`config.mk`:
```
export PLATFORM = asap7
export DESIGN_NAME = down_counter_flat
export DESIGN_NICKNAME = d
export VERILOG_FILES = /design/src/rtl/down_counter_pkg.sv /design/src/rtl/down_counter_if.sv /design/src/rtl/down_counter.sv /design/src/flat_wrapper.sv
export SDC_FILE = /design/constraint.sdc
export NUM_CORES = 1
export LEC_CHECK = 0
export BUFFER_PORTS_ARGS = -buffer_cell BUFx2_ASAP7_75t_R
export CORE_ASPECT_RATIO = 1.2
export CORE_MARGIN = 1
export CORE_UTILIZATION = 26
export CORNER = TC
export CTS_CLUSTER_SIZE = 10
export DETAILED_ROUTE_END_ITERATION = 12
export PLACE_DENSITY_LB_ADDON = 0.1
export SLEW_MARGIN = 20
export SYNTH_ARGS = -nofsm -noshare
export SYNTH_HDL_FRONTEND = slang
export SYNTH_SLANG_ARGS = --single-unit
```
`constraint.sdc`:
```
# times in ps, capacitances in fF
create_clock -name clock -period 210 [get_ports clock]
set_input_delay 10.5 -clock clock [delete_from_list [all_inputs] [get_ports clock]]
set_output_delay 10.5 -clock clock [all_outputs]
set_load 2 [all_outputs]
```
`src/rtl/down_counter_pkg.sv`:
```
// Shared state encoding and default width for the loadable down-counter/timer.
package down_counter_pkg;

    localparam int DEFAULT_WIDTH = 4;

    typedef enum logic [1:0] {
        IDLE = 2'd0,
        RUN  = 2'd1,
        DONE = 2'd2
    } state_t;

endpackage

```
`src/rtl/down_counter_if.sv`:
```
// Control, load handshake and status bundle between a controller and down_counter.
interface down_counter_if
    import down_counter_pkg::*;
#(
    parameter int WIDTH = DEFAULT_WIDTH
) ();

    logic             clear;
    logic             enable;
    logic             load_valid;
    logic [WIDTH-1:0] load_value;
    logic             load_ready;
    logic [WIDTH-1:0] counter_out;
    logic             busy;
    logic             done;

    modport master (
        output clear, enable, load_valid, load_value,
        input  load_ready, counter_out, busy, done
    );

    modport slave (
        input  clear, enable, load_valid, load_value,
        output load_ready, counter_out, busy, done
    );

endinterface

```
`src/rtl/down_counter.sv`:
```
// Purpose: loadable down-counter/timer with a one-cycle registered done pulse; DOWN_COUNTER_AUTO_RELOAD_EN adds periodic reload.
// Latency: load N>0 with enable held high gives done in the cycle after the N-th edge following the accept edge.
// Backpressure: load_ready is high only in IDLE; load_valid at any other time is dropped, not queued.
module down_counter
    import down_counter_pkg::*;
#(
    parameter int WIDTH = DEFAULT_WIDTH
) (
    input  logic          clock,
    input  logic          reset,
    down_counter_if.slave bus
);

    state_t           state_q, state_d;
    logic [WIDTH-1:0] cnt_q, cnt_d;
    logic             done_q, done_d;
    logic             load_acc;

`ifdef DOWN_COUNTER_AUTO_RELOAD_EN
    logic [WIDTH-1:0] reload_q;
`endif

    assign load_acc = bus.load_valid && (state_q == IDLE);

    always_comb begin
        state_d = state_q;
        cnt_d   = cnt_q;
        done_d  = 1'b0;
        if (bus.clear) begin
            state_d = IDLE;
            cnt_d   = '0;
        end else begin
            case (state_q)
                IDLE: begin
                    if (load_acc) begin
                        cnt_d = bus.load_value;
                        if (bus.load_value == '0) begin
                            state_d = DONE;
                            done_d  = 1'b1;
                        end else begin
                            state_d = RUN;
                        end
                    end
                end
                RUN: begin
                    if (bus.enable) begin
                        if (cnt_q == WIDTH'(1)) begin
                            done_d = 1'b1;
`ifdef DOWN_COUNTER_AUTO_RELOAD_EN
                            // Terminal edge restarts the period instead of showing zero.
                            cnt_d  = reload_q;
`else
                            cnt_d   = '0;
                            state_d = DONE;
`endif
                        end else begin
                            cnt_d = cnt_q - WIDTH'(1);
                        end
                    end
                end
                DONE: begin
                    state_d = IDLE;
                end
                default: begin
                    state_d = IDLE;
                    cnt_d   = '0;
                end
            endcase
        end
    end

    always_ff @(posedge clock or negedge reset) begin
        if (!reset) begin
            state_q <= IDLE;
            cnt_q   <= '0;
            done_q  <= 1'b0;
        end else begin
            state_q <= state_d;
            cnt_q   <= cnt_d;
            done_q  <= done_d;
        end
    end

`ifdef DOWN_COUNTER_AUTO_RELOAD_EN
    always_ff @(posedge clock or negedge reset) begin
        if (!reset) begin
            reload_q <= '0;
        end else if (load_acc && !bus.clear) begin
            reload_q <= bus.load_value;
        end
    end
`endif

    assign bus.load_ready  = (state_q == IDLE);
    assign bus.busy        = (state_q != IDLE);
    assign bus.counter_out = cnt_q;
    assign bus.done        = done_q;

endmodule

```
`src/flat_wrapper.sv`:
```
// flat-port wrapper written by rule: the top's interface ports become plain ports
module down_counter_flat import down_counter_pkg::*;
#(
    parameter int WIDTH = DEFAULT_WIDTH
)
  (clock, reset, bus_clear, bus_enable, bus_load_valid, bus_load_value, bus_load_ready, bus_counter_out, bus_busy, bus_done);
  down_counter_if #(.WIDTH(WIDTH)) bus_i ();
  input  logic clock;
  input  logic reset;
  input wire logic [$bits(bus_i.clear)-1:0] bus_clear;
  input wire logic [$bits(bus_i.enable)-1:0] bus_enable;
  input wire logic [$bits(bus_i.load_valid)-1:0] bus_load_valid;
  input wire logic [$bits(bus_i.load_value)-1:0] bus_load_value;
  output wire logic [$bits(bus_i.load_ready)-1:0] bus_load_ready;
  output wire logic [$bits(bus_i.counter_out)-1:0] bus_counter_out;
  output wire logic [$bits(bus_i.busy)-1:0] bus_busy;
  output wire logic [$bits(bus_i.done)-1:0] bus_done;
  assign bus_i.clear = bus_clear;
  assign bus_i.enable = bus_enable;
  assign bus_i.load_valid = bus_load_valid;
  assign bus_i.load_value = bus_load_value;
  assign bus_load_ready = bus_i.load_ready;
  assign bus_counter_out = bus_i.counter_out;
  assign bus_busy = bus_i.busy;
  assign bus_done = bus_i.done;
  down_counter #(.WIDTH(WIDTH)) u_core (.clock(clock), .reset(reset), .bus(bus_i));
endmodule
```
==> run metrics, run 1 <==
status complete, but fails checks; failing checks setup timing; PnR worst setup slack -2.10 ps; Fin. Hold Viols 0; DR vias/cell between 4 and 5; Cell Pwr Density approximately 13000 nW/um^2; minimum clock period ~210 ps; Multi-input gate area roughly 3.5 sq um; P_leak 0.00824 uW; Hold Slack 6.32 ps; initial core utilization a little over a quarter; Slowest cell on crit path DFFASRHQNx1; # rows 20; Clock Latency Late Sink 38 ps; most numerous cell in the Yosys netlist INVx1; clk_skew around 2.7 ps; Gate Count Post-Synth 50; critical path arrival 231 ps; CTS tree built; Main synth FF type DFFASRHQNx1; Least-Margin Pin Slew 43.7 ps; placed cell areas approximately 10 sq um; Die X 6.61 um; syn_area_per_cell 0.133 sq um; CTS Buf Count 3; critical path peak fanout 4; Tcrit/Tclk final 101%; Clock Path Buffers 2; Pre-Repair DR Iteration Count 2; layout cell share with drive strength beyond 1 57.1%; CP Launch Type flip-flop; total number of vias approximately 640; Port Buf Inserts 15; grt total ovfl 0; Clock Tree Root BUFx2; Slew headroom approximately 86%; Yosys top cell area share 40.0%; Async SR Flop Fraction 100%; Peak Freq around 4700 MHz; peak supply drop roughly 3.5 mV; nets approximately 100; Final Total Pwr 148 uW; Synth top cells by count INVx1 (10), DFFASRHQNx1 (7), AND2x2 (5), AND3x1 (3); H-Tree Depth 1; CTS sink count 7; All-Layer GR Usage 4.41%; vias in the first global route 640; drt wl/cell 1.26 um; FF+latch area 2.65 sq um; Unique masters post-synth 23; crit-path cells AND2x2 -> OR3x2 -> OA211x2 -> OAI22x1; Ant. Diodes 0; Seq/Total Area, Yosys 40.0%; num ports 16; clk slew on worst S/H paths 17 ps; Net Sw Power between 50 and 60 uW; top post-synthesis cells by area DFFASRHQNx1 (40%), AND2x2 (6.6%), INVx1 (6.6%), AOI22x1 (4.4%), OAI22x1 (4.4%); Syn Std Cell Area 6.63 sq um; design area about 11 sq um; Maximum Capacitance Violations 0; fin. max-slew vios 0; Die Y 7.53 um; crit path kind flip-flop to flip-flop; CP max stage delay 70 ps; Crit. End Element flip-flop; Iteration-0 DRC Markers 19; Hold Crit Class input port to flip-flop; CP required 229 ps; post-synth top area cell DFFASRHQNx1; die area 49.8 sq um; unrepaired setup endpoints after global routing yes; Placer Congestion 0.493; first-pass GRT wire length roughly 270 um; Flop pwr share 28.1%; Net Sw Frac between 30% and 40%; area grow syn2layout 65.9%; Synth warnings 1; Synth Register Bits 7; Internal 94.2 uW; Fill cells 143; combinational share of power roughly half; ANT nets after route 0; drt total wl around 170 um; Clock Power Share 23.3%; largest net degree at the start of global routing 8; drt drc 0; dpl hpwl 135 um; endpoints failing setup 3; total core area 24.5 sq um
[repair_timing]
| action | in CTS | in global routing |
|---|---|---|
| setup buffers | 0 | 1 |
| resized for setup | 0 | 3 |
| hold endpoints to repair | 10 | 0 |
| hold buffers | 6 | 0 |
| pin swaps | 1 | 8 |
| endpoints found under the setup margin | 3 | 5 |
[layout make-up]
class / instances / share of cell area (%)
multi-input combinational: 30 / 31.8
inverter: 12 / 5.17
timing repair buffer: 31 / 22.9
tap: 40 / 10.6
clock buffer: 4 / 2.65
tie: 7 / 2.78
sequential: 7 / 24.1
[layer usage]
layer	track usage, %	wire length (um)	share of wire [%]	vias up
M1	-	-	-	251
M2	8.01	55	33	341
M3	9.43	89	54	33
M4	1.73	11	6.7	13
M5	2.35	8	4.8	0
M6	0	0	0	0
M7	0	0	0	-
[worst max-delay path: cells and delay by family, from the launching register on]
kind	cells	cell delay, ps
AO/OA/AOI/OAI	2	55
flip-flops	1	70
AND/OR/NAND/NOR	2	68
[cell families (layout without fill, tap and decap cells)]
family	count (synthesis)	count (layout)	synth area share, %
other	1	7	0.659
and+or+nand+nor	16	16	23.1
DFF	7	7	40.0
AOI/OAI and AO/OA	13	13	25.3
buffers and inverters	12	47	8.57
xor gates and xnor gates	1	1	2.42
[layout by cell type, fill, tap and decap left out]
| cell type | count |
|---|---|
| OR4x2 | 1 |
| AOI22x1 | 2 |
| INVx2 | 1 |
| AO22x1 | 1 |
| AO21x1 | 1 |
| XNOR2x2 | 1 |
| OR3x2 | 1 |
| OA33x2 | 1 |
| OA211x2 | 2 |
| AND2x2 | 5 |
| BUFx6f | 2 |
| BUFx2 | 25 |
| AND2x4 | 1 |
| OAI21x1 | 1 |
| INVx1 | 10 |
| AO22x2 | 1 |
| BUFx3 | 8 |
| DFFASRHQNx1 | 7 |
| INVx3 | 1 |
| NAND2x2 | 2 |
| OAI22x1 | 2 |
| OR4x1 | 1 |
| OR3x1 | 1 |
| AND3x1 | 3 |
| AND5x1 | 1 |
| TIEHIx1 | 7 |
| AO32x1 | 2 |
[power groups by stage]
stage | Sequential, uW | Combinational [uW] | Clock [uW]
after floorplan | 42.9 | 40.6 | 0
after global placement | 42.5 | 68.2 | 0
after detailed placement | 42.4 | 67.5 | 0
after CTS | 41.8 | 69.6 | 35.0
after global routing | 42.2 | 75.3 | 36.0
final | 41.6 | 72.1 | 34.5
[sequential cells by signal, summed over array words and instances (netlist names)]
signal / flops
u_core.bus.counter_out: 4
u_core.state_q: 2
u_core.bus.done: 1
[final timing paths]
kind | start | end | slack (ps) | cells after the start
max | u_core.state_q[1] | u_core.bus.counter_out[2] | -2 | 4
min | bus_clear | u_core.bus.counter_out[1] | 6 | 3
max reg2reg | u_core.state_q[1] | u_core.bus.counter_out[2] | -2 | 4
min reg2reg | u_core.bus.counter_out[2] | u_core.bus.counter_out[2] | 65 | 1
max in group asynchronous | reset | u_core.state_q[0] | 180 | 4
min in group asynchronous | reset | u_core.bus.counter_out[2] | 13 | 4
[metrics by stage]
step | TNS [ps] | worst slack, ps | cells | util [%]
floorplan | -13.9 | -5.34 | 56 | -
global placement | -5.46 | -2.78 | 120 | 40.8
detailed placement | -10.0 | -5.02 | 120 | 40.8
CTS | -2.95 | -1.83 | 130 | 43.8
global route | -19.8 | -5.89 | 131 | 44.9
finish | -2.86 | -2.10 | 131 | 44.9
Power figures use the tool's default switching activity.
==> run 2: changes to the inputs <==
Settings changed: MAX_ROUTING_LAYER from default to M5.
==> run 2 against run 1 <==
Critical path depth is the same. The run still ends with setup timing unresolved. Die area is the same. Sequential power is essentially flat. First-iteration DRC count shrank 26%. Global-route usage grew 1.3 points. Sequential share of layout area grew 0.29 points. Critical endpoint unchanged. Clock-buffer cell count is the same.
==> run metrics, run 2 (synthesis gave the netlist of run 1 again) <==
Slew headroom about 86%; WP buf/inv 0; nets just over 100; worst r2r src u_core.state_q[1]; critical path peak fanout 5; Iteration-0 DRC Markers 14; Crit. End Element flip-flop; area grow syn2layout 64.0%; Clock Path Buffers 2; worst reg-to-reg path cell count 4; peak supply drop ~4.7 mV; CTS tree built; endpoints failing setup 2; grt total ovfl 0; Peak Freq 4740 MHz; unrepaired setup endpoints after global routing yes; clk_skew 2.39 ps; P_leak 0.00804 uW; Maximum Capacitance Violations 0; minimum clock period 211 ps; crit-path cells AND2x2 -> OR3x1 -> OA211x2 -> OAI22x1; delay-heaviest family, CP flip-flops; initial core utilization 27.1%; CTS sink count 7; first-pass GRT wire length 267 um; CP Depth 4; Die Y 7.53 um; Setup crit end u_core.bus.counter_out[2]; placed cell areas 10.0 sq um; H-Tree Depth 1; Cell Pwr Density 13500 nW/um^2; Port Buf Inserts 15; CTS Buf Count 3; status complete, but fails checks; Tcrit/Tclk final 101%; critical path arrival 230 ps; fin. max-slew vios 0; Least-Margin Pin Slew 44.5 ps; total number of vias 633; layout cell share with drive strength beyond 1 54.9%; crit path kind flip-flop to flip-flop; Slowest cell on crit path DFFASRHQNx1; Clock Latency Late Sink 38 ps; CP required 229 ps; Ant. Diodes 0; Pre-Repair DR Iteration Count 2; ANT nets after route 0; drt wl/cell 1.23 um; # rows 20; die area 49.8 sq um; design area 10.9 sq um; DR vias/cell 4.83; Hold Crit Class input port to flip-flop; most frequent cells in the layout BUFx2 (25), INVx1 (10), BUFx3 (9); Clock Tree Root BUFx2; num ports 16; Fin. Hold Viols 0; reg-to-reg slack, setup -1 ps; PnR worst setup slack -1.17 ps; dpl hpwl 137 um; All-Layer GR Usage 5.72%; Worst R2R End u_core.bus.counter_out[2]; total core area around 24 sq um; largest net degree at the start of global routing 8; crit path from u_core.state_q[1]; failing checks setup timing; drt drc 0; max reg flops 4; Die X 6.61 um; CP max stage delay 70 ps; CP Launch Type flip-flop; Placer Congestion approximately 0.55; commonest non-fill, non-tap cell in the layout BUFx2; drt total wl 161 um; vias in the first global route 628; clk slew on worst S/H paths 17 ps; Final Core Density between 40% and 50%
-- run 2: cell count changes in the layout (fill, tap and decap cells not counted) --
cell | before | now
BUFx3 | 8 | 9
BUFx6f | 2 | 1
NAND2x1 | 0 | 1
NAND2x2 | 2 | 1
OR3x1 | 1 | 2
OR3x2 | 1 | 0
-- run 2: layout make-up --
type                    instances  area [sq um]
clock buffers                   4         0.292
repair buffers                 31          2.46
multi-input cells              30          3.43
flip-flops and latches          7          2.65
tie cells                       7         0.306
inverters                      12         0.569
well taps                      40          1.17
fillers                       151          13.6
-- run 2: repair_timing --
item                       4_1_cts  5_1_grt
pin swaps                        1        1
setup buffers                    0        1
hold buffers                     6        0
setup endpoints to repair        3        5
resized for setup                0        1
hold endpoints to repair        10        0
-- run 2: worst reg2reg max path, stage by stage (launching register included) --
cell and delay, ps:
DFFASRHQNx1 70, AND2x2 29, OR3x1 37, OA211x2 43, OAI22x1 14
-- run 2: report_power, final --
part,total [uW],internal (uW),switching (uW),leakage (uW)
logic,70.3,38.4,31.9,0.00668
registers,41.6,35.5,6.13,0.00109
clock network,34.9,19.2,15.7,0.000273
total,147,93.1,53.7,0.00804
-- run 2: how the worst min path moves through the flow --
stage / from / end / slack, ps / cells past startpoint
after global placement: reset / u_core.bus.counter_out[3] / 10 / 1
after detailed placement: reset / u_core.bus.counter_out[3] / 11 / 1
final: bus_clear / u_core.bus.counter_out[1] / 7 / 3
after floorplan: reset / u_core.bus.counter_out[0] / -11 / 0
after CTS: bus_clear / u_core.bus.counter_out[1] / 5 / 3
after global routing: bus_clear / u_core.bus.counter_out[1] / 7 / 3
-- run 2: per-stage QoR --
step	total power [uW]	setup WS, ps	hold slack (ps)	std cells	TNS [ps]
3_3_place_gp	111	-2.79	10.3	120	-5.49
3_5_place_dp	110	-5.15	10.8	120	-10.2
2_1_floorplan	83.5	-5.34	-10.7	56	-13.9
4_1_cts	147	-2.11	5.48	130	-3.63
6_report	147	-1.17	6.81	131	-2.17
5_1_grt	152	-7.77	7.46	131	-28.1
-- run 2: layer usage --
layer	routed length [um]	GRT usage, %
M2	62	8.69
M3	81	8.80
M4	7	1.64
M5	9	2.35
M6	0	-
M7	0	-
==> run 3: changes to the inputs <==
Settings changed: SETUP_SLACK_MARGIN from default to 15.0.
==> run 3 against run 2 <==
Via count fell by 2.1%. Largest power group unchanged. Hold slack got worse by 4.0 ps. First-iteration DRC count fell by 43%. Global-route usage rose by 0.27 points. Critical path depth did not move. The flow now finishes without violations. Sequential power barely moved. Highest routed layer unchanged. Sequential share of layout area fell by 0.94 points. Clock skew rose by 0.48 ps. Clock-buffer cell count did not move. Cell count rose by 0.76%.
==> run metrics, run 3 (synthesis gave the netlist of run 1 again) <==
Hold Crit Class input port to flip-flop; most frequent cells in the layout BUFx2 (22), INVx1 (10), BUFx3 (10); CP required 229 ps; Tcrit/Tclk final 98.3%; vias in the first global route 627; crit path kind flip-flop to flip-flop; Die Y 7.53 um; commonest non-fill, non-tap cell in the layout BUFx2; num ports 16; CTS tree built; Net Sw Frac 35.9%; Clock Power Share 22.6%; All-Layer GR Usage 5.99%; drt drc 0; critical path arrival ~230 ps; Maximum Capacitance Violations 0; Die X about 6.6 um; Multi-input gate area 3.56 sq um; endpoints failing setup 0; Port Buf Inserts 15; Placer Congestion around 0.55; Fin. Hold Viols 0; Least-Margin Pin Slew between 40 and 50 ps; grt total ovfl 0; clk_skew between 2 and 3 ps; Cell Pwr Density roughly 13000 nW/um^2; layout cell share with drive strength beyond 1 57.6%; fin. max-slew vios 0; largest net degree at the start of global routing 8; clk slew on worst S/H paths 17 ps; minimum clock period a little over 200 ps; nets 102; unrepaired setup endpoints after global routing yes; FF+latch area around 2.7 sq um; CTS Buf Count 3; total core area 24.5 sq um; max reg flops 4; area grow syn2layout 70.5%; first-pass GRT wire length 277 um; Clock Tree Root BUFx2; P_leak around 0.009 uW; total number of vias 620; DR vias/cell between 4 and 5; peak supply drop 3.69 mV; Flop pwr share 27.3%; status finished clean; CP Launch Type flip-flop; Hold Slack about 2.9 ps; critical path peak fanout 3; Clock Latency Late Sink 38 ps; die area roughly 50 sq um; H-Tree Depth 1; Internal 97.8 uW; worst slack, placed -6.16 ps; combinational share of power between 50% and 60%; PnR worst setup slack ~3.6 ps; Iteration-0 DRC Markers 8; initial core utilization around 27%; design area 11.3 sq um; Fill cells 150; reg-to-reg slack, setup 4 ps; Slew headroom around 86%; Net Sw Power 54.7 uW; drt wl/cell 1.28 um; placed cell areas 10.0 sq um; Ant. Diodes 0; Crit. End Element flip-flop; Clock Path Buffers 2; Pre-Repair DR Iteration Count 2; # rows 20; ANT nets after route 0; Peak Freq 4840 MHz; CTS sink count 7; drt total wl 169 um; dpl hpwl 138 um
run 3: changes by cell type in the layout (fill, tap and decap cells not counted), sizes merged:
cell  delta
BUF      +1
run 3: worst max-delay path, cell delays in order (launching register included):
cell	delay (ps)
DFFASRHQNx1	66
AND2x2	28
OR3x2	38
OA211x2	41
OAI22x1	14
run 3: repair_timing:
item                                    4_1_cts  5_1_grt
setup buffers                                 2        1
endpoints found under the hold margin         9        0
endpoints found under the setup margin        9        9
hold buffers                                  5        0
pin swaps                                     6        8
cloned                                        0        0
resized for setup                             8        0
run 3: per-stage QoR:
step / setup TNS (ps) / util, % / instances / total power (uW)
after floorplan: -13.9 / - / 56 / 83.5
after global placement: -5.49 / 40.8 / 120 / 111
after detailed placement: -12.3 / 40.8 / 120 / 110
after CTS: 0 / 45.6 / 131 / 152
after global routing: -8.37 / 46.2 / 132 / 158
final: 0 / 46.2 / 132 / 152
run 3: layout make-up:
class	instances	area share, %
tap	40	10.3
inverter	12	5.03
multi-input combinational	30	31.4
timing repair buffer	32	24.5
clock buffer	4	2.58
tie	7	2.71
sequential	7	23.5
run 3: power groups by stage:
stage	combinational, uW	clock (uW)	sequential, uW
6_report	76.4	34.5	41.6
3_5_place_dp	67.7	0	42.4
2_1_floorplan	40.6	0	42.9
3_3_place_gp	68.2	0	42.5
5_1_grt	79.9	36.2	42.2
4_1_cts	75.4	35.1	41.7
run 3: routing by layer:
layer	share of wire, %	vias to the layer above	global-route usage [%]	routed length, um
M5	5.3	0	2.51	9
M4	5.3	13	1.56	9
M3	54	30	9.93	92
M1	-	253	-	-
M6	0	0	-	0
M7	0	-	-	0
M2	34	324	8.31	57
run 3: path summary, 6_finish.rpt:
path	start	endpoint	cells after the start
worst max register to register	u_core.state_q[1]	u_core.bus.counter_out[2]	4
min in group asynchronous	reset	u_core.state_q[1]	4
max in group asynchronous	reset	u_core.bus.done	4
worst min register to register	u_core.bus.counter_out[2]	u_core.bus.counter_out[2]	1
worst max-delay path	u_core.state_q[1]	u_core.bus.counter_out[2]	4
worst min-delay path	bus_load_valid	u_core.state_q[0]	2
